### src/rtl/game_2048_board_tx.sv
// game_2048_board_tx
//   Snapshots the 2048 core's packed board on request and streams it as ASCII
//   text over a byte valid/ready interface, one character per tile.
//   Frame: four rows of "T S T S T S T CR LF", plus an optional trailing CR LF.
//
// Ports
//   clk          system clock, rising edge
//   reset        synchronous active-high reset
//   board_state  tile exponents, tile (r,c) at bits [(r*4+c)*4 +: 4]
//   dump_req     single-cycle request to emit one frame
//   busy         high while a frame is being sent
//   tx_data      current output byte (registered)
//   tx_valid     tx_data valid, held until accepted
//   tx_ready     downstream accepts on tx_valid && tx_ready
//   frame_done   one-cycle pulse after the last byte is accepted
`timescale 1ns/1ps
module game_2048_board_tx #(
    parameter logic [7:0] ZERO_CHAR  = 8'h2E,
    parameter logic [7:0] SEP_CHAR   = 8'h20,
    parameter bit         BLANK_LINE = 1'b1
) (
    input  logic        clk,
    input  logic        reset,
    input  logic [63:0] board_state,
    input  logic        dump_req,
    output logic        busy,
    output logic [7:0]  tx_data,
    output logic        tx_valid,
    input  logic        tx_ready,
    output logic        frame_done
);
    localparam logic [7:0] CR = 8'h0D;
    localparam logic [7:0] LF = 8'h0A;

    typedef enum logic [1:0] {IDLE, SEND, DONE} state_t;

    state_t      state, state_nxt;
    logic [63:0] snap;
    // Row 4 is the trailing blank line; pos is the position within a row (0..8).
    logic [2:0]  row, row_nxt;
    logic [3:0]  pos, pos_nxt;
    logic        pending;
    logic        last_byte;
    logic        accept;
    logic        start_frame;

    function automatic logic [7:0] tile_char(input logic [3:0] e);
        logic [7:0] ch;
        if (e == 4'd0)
            ch = ZERO_CHAR;
        else if (e < 4'd10)
            ch = 8'h30 + {4'h0, e};
        else
            ch = 8'h37 + {4'h0, e};   // 'A' + (e - 10)
        return ch;
    endfunction

    function automatic logic [7:0] byte_at(input logic [63:0] b,
                                           input logic [2:0]  r,
                                           input logic [3:0]  p);
        logic [3:0] tile;
        logic [7:0] ch;
        // Tiles sit at even positions 0,2,4,6 -> column is p/2.
        tile = {r[1:0], p[2:1]};
        if (r[2])
            ch = (p == 4'd0) ? CR : LF;
        else if (p == 4'd7)
            ch = CR;
        else if (p == 4'd8)
            ch = LF;
        else if (p[0])
            ch = SEP_CHAR;
        else
            ch = tile_char(b[{tile, 2'b00} +: 4]);
        return ch;
    endfunction

    assign last_byte   = BLANK_LINE ? (row == 3'd4 && pos == 4'd1)
                                    : (row == 3'd3 && pos == 4'd8);
    assign accept      = (state == SEND) && tx_ready;
    assign start_frame = ((state == IDLE) && dump_req) ||
                         ((state == DONE) && (pending || dump_req));

    always_comb begin
        row_nxt = row;
        pos_nxt = pos + 4'd1;
        if (pos == 4'd8) begin
            pos_nxt = 4'd0;
            row_nxt = row + 3'd1;
        end
    end

    // State register
    always_ff @(posedge clk) begin
        if (reset)
            state <= IDLE;
        else
            state <= state_nxt;
    end

    // Next-state logic
    always_comb begin
        state_nxt = state;
        case (state)
            IDLE:    if (dump_req) state_nxt = SEND;
            SEND:    if (accept && last_byte) state_nxt = DONE;
            DONE:    state_nxt = (pending || dump_req) ? SEND : IDLE;
            default: state_nxt = IDLE;
        endcase
    end

    // Outputs decoded from state
    always_comb begin
        busy       = (state == SEND);
        tx_valid   = (state == SEND);
        frame_done = (state == DONE);
    end

    // Snapshot, byte counters, output byte register and pending request
    always_ff @(posedge clk) begin
        if (reset) begin
            snap    <= '0;
            row     <= '0;
            pos     <= '0;
            tx_data <= '0;
            pending <= 1'b0;
        end else begin
            if (start_frame) begin
                snap    <= board_state;
                row     <= '0;
                pos     <= '0;
                tx_data <= byte_at(board_state, 3'd0, 4'd0);
            end else if (accept && !last_byte) begin
                row     <= row_nxt;
                pos     <= pos_nxt;
                tx_data <= byte_at(snap, row_nxt, pos_nxt);
            end
            // A request seen in DONE starts the next frame directly, so the
            // flag is always consumed on leaving DONE.
            if (state == DONE)
                pending <= 1'b0;
            else if (state == SEND && dump_req)
                pending <= 1'b1;
        end
    end
endmodule
### config.mk
export PLATFORM = asap7
export DESIGN_NAME = game_2048_board_tx
export DESIGN_NICKNAME = d
export VERILOG_FILES = /design/src/rtl/game_2048_board_tx.sv
export SDC_FILE = /design/constraint.sdc
export NUM_CORES = 1
export LEC_CHECK = 0
export BUFFER_PORTS_ARGS = -buffer_cell BUFx4_ASAP7_75t_R
export CORE_ASPECT_RATIO = 1.5
export CORE_MARGIN = 1
export CORE_UTILIZATION = 63
export CORNER = TC
export DETAILED_ROUTE_END_ITERATION = 7
export PLACE_DENSITY = 0.95
export REMOVE_ABC_BUFFERS = 1
export SYNTH_ARGS = -nofsm -noshare
export SYNTH_HDL_FRONTEND = slang
export SYNTH_SLANG_ARGS = --single-unit
### constraint.sdc
# times in ps, capacitances in fF
create_clock -name clk -period 810 [get_ports clk]
set_input_delay 202.5 -clock clk [delete_from_list [all_inputs] [get_ports clk]]
set_output_delay 202.5 -clock clk [all_outputs]
set_load 2 [all_outputs]
## Word-level counts from Yosys, hierarchy flattened

Index checks and enable logic that the tools add are counted.

- Bits in registers: 82
- Output and inout port bits: 11

- Add/subtract/negate cells: 6
- $lt $le $gt $ge: 2
- Equality and inequality tests: 9
- Shift-type cells: 1
- Mux-type cells: 17
- Reductions and logical operators: 18

Operators by type and width:

| operator | count |
|---|---|
| $shiftx 64x7->4 | 1 |
| $mux 7 | 8 |
| $add 6x4->7 const A | 4 |
| $mux 8 | 2 |
| $logic_not 4->1 | 3 |
| $eq 4x4->1 const B | 2 |
| $lt 4x4->1 const B | 2 |
| $logic_and 1x1->1 | 7 |
| $mux 3 | 2 |
| $pmux 2 s3 | 1 |
| $add 4x1->4 const B | 1 |
| $eq 4x1->1 const B | 1 |
| $eq 4x3->1 const B | 1 |
| $mux 2 | 2 |
| $mux 4 | 1 |
| $reduce_or 2->1 | 2 |
| $add 3x1->3 const B | 1 |
| $eq 3x3->1 const B | 1 |
| $eq 2x1->1 const B | 1 |
| $eq 2x2->1 const B | 1 |
| $logic_not 2->1 | 1 |
| $logic_or 1x1->1 | 2 |
| $ne 2x1->1 const B | 1 |
| $ne 2x2->1 const B | 1 |
| 4 further kinds | 4 |

## Longest topological paths before layout

Gate-level depths: netlist of the first run.

- Depth in word-level cells: 12
- Mapped depth: 12
- Gate-level depth less buffers: 9

## Least setup slack after synthesis of the first run

OpenSTA, ideal clock, no wires.

- Kind: reg-to-reg
- From: register pos[0]
- To: register tx_data[1]
- Setup time: 21.5 ps
- Arrival: 368.2 ps
- Required time: 788.5 ps
- Slack: 420.3 ps
- Stages on the path, launching flop included: 10
- Buffers on the path: 1
- Period minus slack after synthesis: 389.7 ps
- Cell sequence: DFFHQNx1 BUFx2 NAND2x1 OA33x2 OA211x2 AO32x1 AO221x2 OA211x2 AO22x1 OAI22x1

- Longest elaborated chain between the ends: 12
- Elaborated cells between the ends (all ways): 26

Ends and longest elaborated chain:

| item | RTL line | RTL |
|---|---|---|
| start, declared | 41 | `logic [3:0] pos, pos_nxt;` |
| start signal, assigned | 135 | `pos <= pos_nxt;` |
| $add 4x1->4 / $eq 4x4->1 (equally long branches) | 86, 87 |  |
| $mux 4 / $mux 3 (equally long branches) | 87 | `if (pos == 4'd8) begin` |
| $shiftx 64x7->4 | 74 | `ch = tile_char(b[{tile, 2'b00} +: 4]);` |
| $add 6x4->7, or another cell as far along | 54 | `ch = 8'h37 + {4'h0, e};` |
| $mux 7 | 51 | `else if (e < 4'd10)` |
| $mux 7 | 49 | `if (e == 4'd0)` |
| $mux 7 | 71 | `else if (p[0])` |
| $mux 7 | 69 | `else if (p == 4'd8)` |
| $mux 7 | 67 | `else if (p == 4'd7)` |
| $mux 7 | 65 | `if (r[2])` |
| $mux 8 | 133 | `end else if (accept && !last_byte) begin` |
| $mux 8 | 128 | `if (start_frame) begin` |
| end signal, assigned | 132 | `tx_data <= byte_at(board_state, 3'd0, 4'd0);` |
| end signal, assigned | 136 | `tx_data <= byte_at(snap, row_nxt, pos_nxt);` |
| end, declared | 27 | `output logic [7:0] tx_data,` |

Parallel ways exist; a longest one is shown, timed or not. The select of a mux whose other input is x is not followed.
A chain may end at the register's enable or synchronous reset.

## Final worst setup path of the first run

- From: register pos[0]
- To: register tx_data[2]

Same word-level chain as after synthesis.

==> results.ini, run 1 <==
[outcome]
status=complete, no violations

[synth]
synth_top_cell_area_share_pct=33.3
synth_async_sr_flop_share_pct=0
yosys.cell_types.count=42
yosys_most_used_dff=DFFHQNx1
netlist_area_sq_um=70.8
yosysTopAreaCell=DFFHQNx1
syn_avg_cell_area_sq_um=0.127
yosysMostFrequentCell=OA211x2
yosysWarnings=1
syn_inst=557
synth_area_leaders=DFFHQNx1 (33%), OA211x2 (15%), NAND2x1 (9.0%)
ys_top_cells_by_count=OA211x2 (91), DFFHQNx1 (81), NAND2x1 (73)
yosysSeqAreaShare_pct=33.3
ys_ff_latch=81

[critical_path]
cp-startpoint=pos[0]
critPathBufInv=1
r2r_end=tx_data[2]
reg2reg_depth=9
crit_slowest_cell=DFFHQNx1
rrSetupSlack_ps=246
endpoint=tx_data[2]
crit_family=simple AND/OR/NAND/NOR gates
worstSetupStartpointType=flop
path_max_fanout=23
crit_type=flop to flop
path_common_cell=AO32x1
cpPeakStageDelay_ps=132
worstSetupPathDepth=9
required_ps=862
rr_startpoint=pos[0]
crit_chain=INVx1 -> NAND2x2 -> OA33x2 -> OA211x2 -> AO32x1 -> AOI221x1 -> OR5x1 -> NAND3x1 -> AO32x1
crit_arrival_ps=616
critPathCaptureType=flop

[power]
p_per_area_mw_per_mm2=3730
worst_ir_drop_vdd_mv=1.24
p_leak_nw=72.2
power.total_mw=0.299

[sta]
whs_ps=57.0
fin_crit_sh_pct=69.7
hold_viol=0
relSlewSlack_pct=29.6
timing.fmax_ghz=1.77
drv_slew=0
finalSetupViolations=0
fin_crit_ps=564
fin_skew_ps=4.92
setup_tns_ps=0
rsz0062_at_grt=false
tightest_slew_ps=225

[cells_and_area]
layout-drive-gt1-share_pct=50.1
nNetsFinal=668
fin_util_pct=73.7
area_growth_pct=13.3
fillerInstances=565
antenna_cells=0

[place]
port_buffers=77
gp_congestion=0.619
hpwlAfterDp_microns=1030

[floorplanning]
dieArea_sq_um=160
die_h_microns=15.0
die_w_microns=10.7
coreArea_sq_um=109
rows=47
initial_core_util_pct=65.0
ioPinCount=79

[global_routing]
grt_pass1_vias=5098
grt_usage_pct=11.1
grt_pass1_wl_microns=2330
grt_start_max_net_pins=121
grt_remaining_overflow=0

[clock_tree]
cts_tree=done
clkSinkCount=81
cts_made_buffers=9
insertion_delay_ps=66
cts_resized=0
htreeDepth=3
holdBufCountCts=0
post-cts-setup-buffers=0
cts_root_buffer=BUFx4
cts.path.max_buffers=2
clk_pin_slew_ps=27

[routing]
wl_m3_microns=774
dr_wl_m4_microns=121
drcViolationCount=0
top_layer_used=M5
totalWireLength_microns=1440
dr_total_vias=5531
drt_first_pass_iters=4
drt_iter0_markers=168
vias_per_cell=7.91
wl_per_cell_microns=2.06
postRouteAntennaNets=0
m2_length_microns=472

[job]
cap_violations=0

[worst_hold_path]
hold_class=flop to flop

report_power, final:
| group | total [mW] | switching (mW) | internal, mW |
|---|---|---|---|
| sequential | 0.138 | 0.00883 | 0.129 |
| combinational | 0.0653 | 0.0278 | 0.0375 |
| clock | 0.0957 | 0.0446 | 0.0511 |
| total | 0.299 | 0.0812 | 0.218 |
worst min-delay path by stage:
stage / end / startpoint / cells after the start
2_1_floorplan: tx_data[5] / tx_data[5] / 1
3_3_place_gp: tx_data[5] / tx_data[5] / 1
3_5_place_dp: tx_data[5] / tx_data[5] / 1
4_1_cts: tx_data[5] / tx_data[5] / 1
5_1_grt: tx_data[5] / tx_data[5] / 1
6_report: tx_data[5] / tx_data[5] / 1
placed cells by master (no fill, tap or decap), types with 5 or more instances in the layout:
master,Yosys,routed
OA211x2,91,91
BUFx4,0,86
DFFHQNx1,81,80
NAND2x1,73,73
INVx1,35,35
AND2x2,35,35
OR2x2,20,20
AO21x1,19,19
NOR2x1,16,16
OA21x2,16,16
OA22x2,16,16
AND3x1,16,16
OAI21x1,15,15
OR3x1,12,12
OA33x2,8,8
AND4x1,7,7
OR4x1,6,6
XNOR2x2,5,5
OR5x1,5,5
metrics by stage:
step	instance area, sq um	std cells	setup WS, ps
after floorplan	66.9	508	84.6
after CTS	80.2	699	258
after global placement	77.9	683	271
after global routing	80.2	699	230
after detailed placement	77.9	683	258
final	80.2	699	246
final cells by class:
type | count | area (sq um) | area share, %
tap | 94 | 2.74 | 3.42
sequential | 81 | 23.6 | 29.5
inverter | 36 | 1.59 | 1.98
timing repair buffer | 81 | 8.27 | 10.3
tie | 1 | 0.0437 | 0.0545
clock buffer | 13 | 2.03 | 2.53
clock inverter | 3 | 0.292 | 0.363
multi-input combinational | 390 | 41.7 | 51.9
kinds of logic after synthesis:
logic type      after synthesis  share of synthesized area, %
simple gates                197                          25.5
compound gates              186                          31.7
buf+inv                      85                          7.78
flops                        81                          33.3
xor+xnor                      7                          1.59
other cells                   1                        0.0618
metal layers:
metal | vias to the layer above | track usage, %
M4 | 62 | 3.19
M1 | 2097 | -
M3 | 370 | 23.2
M7 | - | 0
M2 | 3002 | 23.2
M6 | 0 | 0
M5 | 0 | 4.01
registers in the layout (all words and copies together), names as in the netlist:
| register | count |
|---|---|
| row | 3 |
| pos | 4 |
| snap | 64 |
| tx_data | 7 |
| pending | 1 |
| state | 2 |
Note: power is estimated with default switching activity, not from simulation.
==> inputs of run 2 (changes only) <==
--- a/config.mk
+++ b/config.mk
@@ -5,13 +5,14 @@
 export SDC_FILE = /design/constraint.sdc
 export NUM_CORES = 1
 export LEC_CHECK = 0
+export ABC_AREA = 1
 export BUFFER_PORTS_ARGS = -buffer_cell BUFx4_ASAP7_75t_R
 export CORE_ASPECT_RATIO = 1.5
 export CORE_MARGIN = 1
-export CORE_UTILIZATION = 63
+export CORE_UTILIZATION = 52
 export CORNER = TC
 export DETAILED_ROUTE_END_ITERATION = 7
-export PLACE_DENSITY = 0.95
+export PLACE_DENSITY = 0.89
 export REMOVE_ABC_BUFFERS = 1
 export SYNTH_ARGS = -nofsm -noshare
 export SYNTH_HDL_FRONTEND = slang
==> constraint.sdc (replaced) <==
# times in ps, capacitances in fF
create_clock -name clk -period 500 [get_ports clk]
set_input_delay 125 -clock clk [delete_from_list [all_inputs] [get_ports clk]]
set_output_delay 125 -clock clk [all_outputs]
set_load 2 [all_outputs]
==> run 2 against run 1 <==
Against the previous run: clock skew shrank 0.62 ps; power grew 50%; cell area shrank 3.9%; worst setup slack lost 170 ps; fmax grew 34%; hold slack gained 1.1 ps; utilization shrank 13 points; synthesized area shrank 5.1%; sequential share of layout area grew 1.2 points; critical path type unchanged.
==> results.ini, run 2 <==
[outcome]
status=complete, no violations

[critical_path]
reg2reg_depth=13
cp-startpoint=pos[1]
crit_chain=XOR2x2 -> BUFx6f -> NOR2x1 -> OAI21x1 -> AOI21x1 -> OAI21x1 -> AND2x4 -> AOI21x1 -> NAND2x1 -> AOI21x1 -> OAI21x1 -> NAND2x1 -> AOI21x1
critPathCaptureType=flop
crit_type=flop to flop
r2r_end=tx_data[0]
rr_startpoint=pos[1]
critPathBufInv=1
crit_arrival_ps=473
crit_slowest_cell=DFFHQNx1
worstSetupStartpointType=flop
path_max_fanout=23
rrSetupSlack_ps=79
worstSetupPathDepth=13
path_common_cell=AOI21x1
required_ps=551
cpPeakStageDelay_ps=85
crit_family=compound AO/OA/AOI/OAI gates

[job]
cap_violations=0

[synth]
yosys_most_used_dff=DFFHQNx1
synth_top_cell_area_share_pct=35.1
yosysSeqAreaShare_pct=35.1
yosysWarnings=1
ys_top_cells_by_count=NAND2x1 (90), DFFHQNx1 (81), OA211x2 (61)
yosys.cell_types.count=31
synth_area_leaders=DFFHQNx1 (35%), NAND2x1 (12%), OA211x2 (11%)
syn_inst=524
yosysTopAreaCell=DFFHQNx1
netlist_area_sq_um=67.2
syn_avg_cell_area_sq_um=0.128
yosysMostFrequentCell=NAND2x1
synth_async_sr_flop_share_pct=0
ys_ff_latch=81

[sta]
timing.fmax_ghz=2.37
setup_tns_ps=0
whs_ps=58.1
fin_ws_ps=78.5
rsz0062_at_grt=false
tightest_slew_ps=144
drv_slew=0
fin_skew_ps=4.30
fin_crit_ps=421
hold_viol=0
fin_crit_sh_pct=84.3
finalSetupViolations=0
relSlewSlack_pct=55.0

[clock_tree]
insertion_delay_ps=64
cts_tree=done
htreeDepth=3
cts_resized=0
cts_root_buffer=BUFx4
cts_made_buffers=9
clkSinkCount=81
clk_pin_slew_ps=25
cts.path.max_buffers=2
holdBufCountCts=0
post-cts-setup-buffers=0

[global_routing]
grt_pass1_vias=4582
grt_usage_pct=8.86
grt_start_max_net_pins=46
grt_pass1_wl_microns=2060
grt_remaining_overflow=0

[cells_and_area]
top_regs=snap (64), tx_data (7), pos (4)
largest_reg_flops=64
layout_common_cells=NAND2x1 (90), BUFx4 (86), DFFHQNx1 (81)
finalNonFillerCells=690
antenna_cells=0
area_growth_pct=14.7
top_register=snap
nNetsFinal=652
layout-drive-gt1-share_pct=36.2
mostFrequentLayoutCell=NAND2x1
design_area_sq_um=77.1

[worst_hold_path]
whs_path_depth=1
hold_class=flop to flop
hold_end=snap[1]
hp-start=snap[1]

[place]
gp_congestion=0.613
port_buffers=77
hpwlAfterDp_microns=936
dpl_cell_area_sq_um=75.6
dp.cells=675
preCtsSetupSlack_ps=83.1

[floorplanning]
dieArea_sq_um=180
die_w_microns=11.3
rows=51
coreArea_sq_um=127
initial_core_util_pct=52.9
die_h_microns=15.9
ioPinCount=79

[routing]
drcViolationCount=0
postRouteAntennaNets=0
dr_total_vias=4515
drt_iter0_markers=93
drt_first_pass_iters=4
totalWireLength_microns=1240
vias_per_cell=6.54
wl_per_cell_microns=1.79

[power]
p_switching_mw=0.135
worst_ir_drop_vdd_mv=1.81
seqPwrFrac_pct=49.6
clkPwrFrac_pct=25.2
p_per_area_mw_per_mm2=5840
switching_share_pct=30.0
intPower_mw=0.315
p_leak_nw=65.4
power_frac_comb_pct=25.2

[run 2: cell count changes in the layout (fill, tap and decap cells not counted), sizes merged, moves of 8 or more]
cell,change
AND4,-8
OAI21,+22
OR2,-21
OA33,-8
NOR2,+39
AND3,-11
AOI21,+28
OA22,-16
NAND2,+18
INV,+8
NAND3,+8
OA211,-30
AND2,-23
[run 2: layout make-up]
| cell class | instances | area, sq um |
|---|---|---|
| fill | 638 | 50.0 |
| clock inverter | 2 | 0.146 |
| clock buffer | 13 | 1.39 |
| inverter | 45 | 2.10 |
| timing repair buffer | 84 | 8.70 |
| multi-input combinational | 362 | 38.1 |
| tie | 1 | 0.0437 |
| tap | 102 | 2.97 |
| sequential | 81 | 23.6 |
[run 2: routing by layer]
layer	vias up	wire (microns)	track usage (%)
M2	2406	429	17.3
M7	-	0	0
M3	177	680	19.8
M4	52	73	2.74
M6	0	0	0
M5	0	52	2.86
M1	1880	-	-
[run 2: per-stage QoR]
stage / utilization, % / power, mW
floorplan: - / 0.322
CTS: 60.6 / 0.451
finish: 60.6 / 0.450
global route: 60.6 / 0.462
detailed placement: 59.4 / 0.344
global placement: 59.4 / 0.342
[run 2: worst reg2reg max path: cells and delay by family (launching register included)]
family / cells / stage delay [ps]
AO/OA/AOI/OAI: 7 / 118
flip-flops: 1 / 85
XOR/XNOR: 1 / 76
AND/OR/NAND/NOR: 4 / 87
buffers and inverters: 1 / 44
[run 2: logic make-up (layout without fill, tap and decap cells)]
family	Yosys count	count (layout)	share of synthesized area (%)
xor gates and xnor gates	9	9	2.15
other	1	1	0.0651
and+or+nand+nor	185	185	26.0
AOI/OAI and AO/OA	168	168	28.6
DFF	81	81	35.1
buffers and inverters	80	144	8.05
[run 2: power by group through the flow]
stage | clock, mW | sequential [mW] | combinational, mW
after CTS | 0.114 | 0.223 | 0.113
after floorplan | 0 | 0.229 | 0.0930
final | 0.114 | 0.223 | 0.113
after detailed placement | 0 | 0.231 | 0.113
after global routing | 0.119 | 0.224 | 0.119
after global placement | 0 | 0.231 | 0.111
[run 2: worst max path at each step]
stage	endpoint	slack (ps)
finish	tx_data[0]	79
global route	tx_data[5]	60
CTS	tx_data[0]	83
detailed placement	tx_data[0]	83
global placement	tx_data[5]	93
floorplan	tx_data[4]	-232
==> inputs of run 3 (changes only) <==
--- a/config.mk
+++ b/config.mk
@@ -9,10 +9,10 @@
 export BUFFER_PORTS_ARGS = -buffer_cell BUFx4_ASAP7_75t_R
 export CORE_ASPECT_RATIO = 1.5
 export CORE_MARGIN = 1
-export CORE_UTILIZATION = 52
+export CORE_UTILIZATION = 58
 export CORNER = TC
 export DETAILED_ROUTE_END_ITERATION = 7
-export PLACE_DENSITY = 0.89
+export PLACE_DENSITY = 0.93
 export REMOVE_ABC_BUFFERS = 1
 export SYNTH_ARGS = -nofsm -noshare
 export SYNTH_HDL_FRONTEND = slang
==> constraint.sdc (replaced) <==
# times in ps, capacitances in fF
create_clock -name clk -period 440 [get_ports clk]
set_input_delay 110 -clock clk [delete_from_list [all_inputs] [get_ports clk]]
set_output_delay 110 -clock clk [all_outputs]
set_load 2 [all_outputs]
==> run 3 against run 2 <==
Against the previous run: worst setup slack lost 41 ps; power rose by 16%; count of clock-buffer cells in the layout increased by 1; combinational power is 14% higher; sequential power is 14% higher; sequential share of layout area about the same; hold slack worse by 0.82 ps; first-iteration DRC count is 33% higher; largest cell class unchanged; routed wire length down 0.49%; die area down 8.8%; utilization rose by 7.5 points.
==> results.ini, run 3 (same netlist as run 2, synthesis figures left out) <==
[global_routing]
grt_remaining_overflow=0
grt_pass1_wl_microns=2050
grt_usage_pct=9.75
grt_start_max_net_pins=81
grt_pass1_vias=4621

[power]
p_per_area_mw_per_mm2=6760
worst_ir_drop_vdd_mv=2.09
power.total_mw=0.522
p_leak_nw=66.0

[critical_path]
cpPeakStageDelay_ps=84
rrSetupSlack_ps=37
crit_type=flop to flop
path_common_cell=AOI21x1
crit_chain=XOR2x2 -> BUFx6f -> NOR2x1 -> OAI21x1 -> AOI21x1 -> OAI21x1 -> NAND2x2 -> INVx4 -> AOI21x1 -> NAND2x1 -> AOI21x1 -> OAI21x1 -> NAND2x1 -> AOI21x1
path_max_fanout=33
required_ps=491
critPathCaptureType=flop
crit_slowest_cell=DFFHQNx1
worstSetupStartpointType=flop
crit_arrival_ps=454

[place]
gp_congestion=0.570
preCtsSetupSlack_ps=42.8
dp.cells=671
hpwlAfterDp_microns=939
dpl_cell_area_sq_um=75.5
port_buffers=77

[sta]
fin_crit_ps=403
rsz0062_at_grt=false
drv_slew=0
hold_viol=0
fin_ws_ps=37.2
finalSetupViolations=0
tightest_slew_ps=196
relSlewSlack_pct=38.9
timing.fmax_ghz=2.48
fin_crit_sh_pct=91.5
fin_skew_ps=4.09

[cells_and_area]
mostFrequentLayoutCell=NAND2x1
fillerInstances=594
top_register=snap
design_area_sq_um=77.2
antenna_cells=0
area_growth_pct=14.9
fin_util_pct=68.1
largest_reg_flops=64
layout_common_cells=NAND2x1 (90), BUFx4 (86), DFFHQNx1 (81)
top_regs=snap (64), tx_data (7), pos (4)
layout-drive-gt1-share_pct=36.4
finalNonFillerCells=686
nNetsFinal=654

[floorplanning]
initial_core_util_pct=59.3
coreArea_sq_um=113
die_w_microns=10.8
ioPinCount=79
die_h_microns=15.2
rows=48
dieArea_sq_um=164

[clock_tree]
post-cts-setup-buffers=0
cts_made_buffers=9
insertion_delay_ps=64
cts_resized=0
cts.path.max_buffers=2
cts_tree=done
clkSinkCount=81
holdBufCountCts=0
cts_root_buffer=BUFx4
clk_pin_slew_ps=25
htreeDepth=3

[routing]
drcViolationCount=0
drt_iter0_markers=124
totalWireLength_microns=1230
vias_per_cell=6.61
dr_total_vias=4537
wl_per_cell_microns=1.79
drt_first_pass_iters=4
postRouteAntennaNets=0

[job]
cap_violations=0

[outcome]
status=complete, no violations

[worst_hold_path]
hold_class=flop to flop

==> run 3: cell count changes in the layout (fill, tap and decap cells not counted), sizes merged <==
cell,change
BUF,+3
INV,-1
==> run 3: final cells by class <==
type                       instances  area [sq um]  area share, %
clock buffer                      14          1.63           2.11
clock inverter                     1        0.0729         0.0944
inverter                          45          2.10           2.72
multi-input combinational        362          38.1           49.4
sequential                        81          23.6           30.6
tap                               96          2.80           3.62
tie                                1        0.0437         0.0566
timing repair buffer              86          8.82           11.4
==> run 3: per-stage QoR <==
stage | hold slack [ps] | TNS, ps
2_1_floorplan | 53.4 | -15606
6_report | 57.3 | 0
3_3_place_gp | 60.0 | 0
5_1_grt | 59.1 | 0
3_5_place_dp | 57.3 | 0
4_1_cts | 58.1 | 0
==> run 3: final timing paths <==
path         startpoint         end  cells past startpoint
min reg2reg     snap[1]     snap[1]                      1
min             snap[1]     snap[1]                      1
max              pos[1]  tx_data[0]                     14
max reg2reg      pos[1]  tx_data[0]                     14
==> run 3: power by group <==
group / leakage [nW] / internal, mW / switching, mW
registers: 18.3 / 0.238 / 0.0155
clock network: 2.11 / 0.0671 / 0.0714
logic: 45.6 / 0.0640 / 0.0654
total: 66.0 / 0.370 / 0.152
==> run 3: critical path: cells and delay by family, from the launching register on <==
kind | cells | cell delay [ps]
simple gates | 4 | 76
xor+xnor | 1 | 49
compound gates | 7 | 114
buf+inv | 2 | 47
flops | 1 | 84
==> run 3: routing by layer <==
metal | routed length [microns] | part of all wire, % | GRT usage [%] | vias up
M7 | 0 | 0 | 0 | -
M6 | 0 | 0 | 0 | 0
M5 | 75 | 6.1 | 4.79 | 0
M4 | 69 | 5.6 | 2.62 | 53
M3 | 682 | 55 | 21.7 | 173
M2 | 402 | 33 | 17.9 | 2427
M1 | - | - | - | 1884
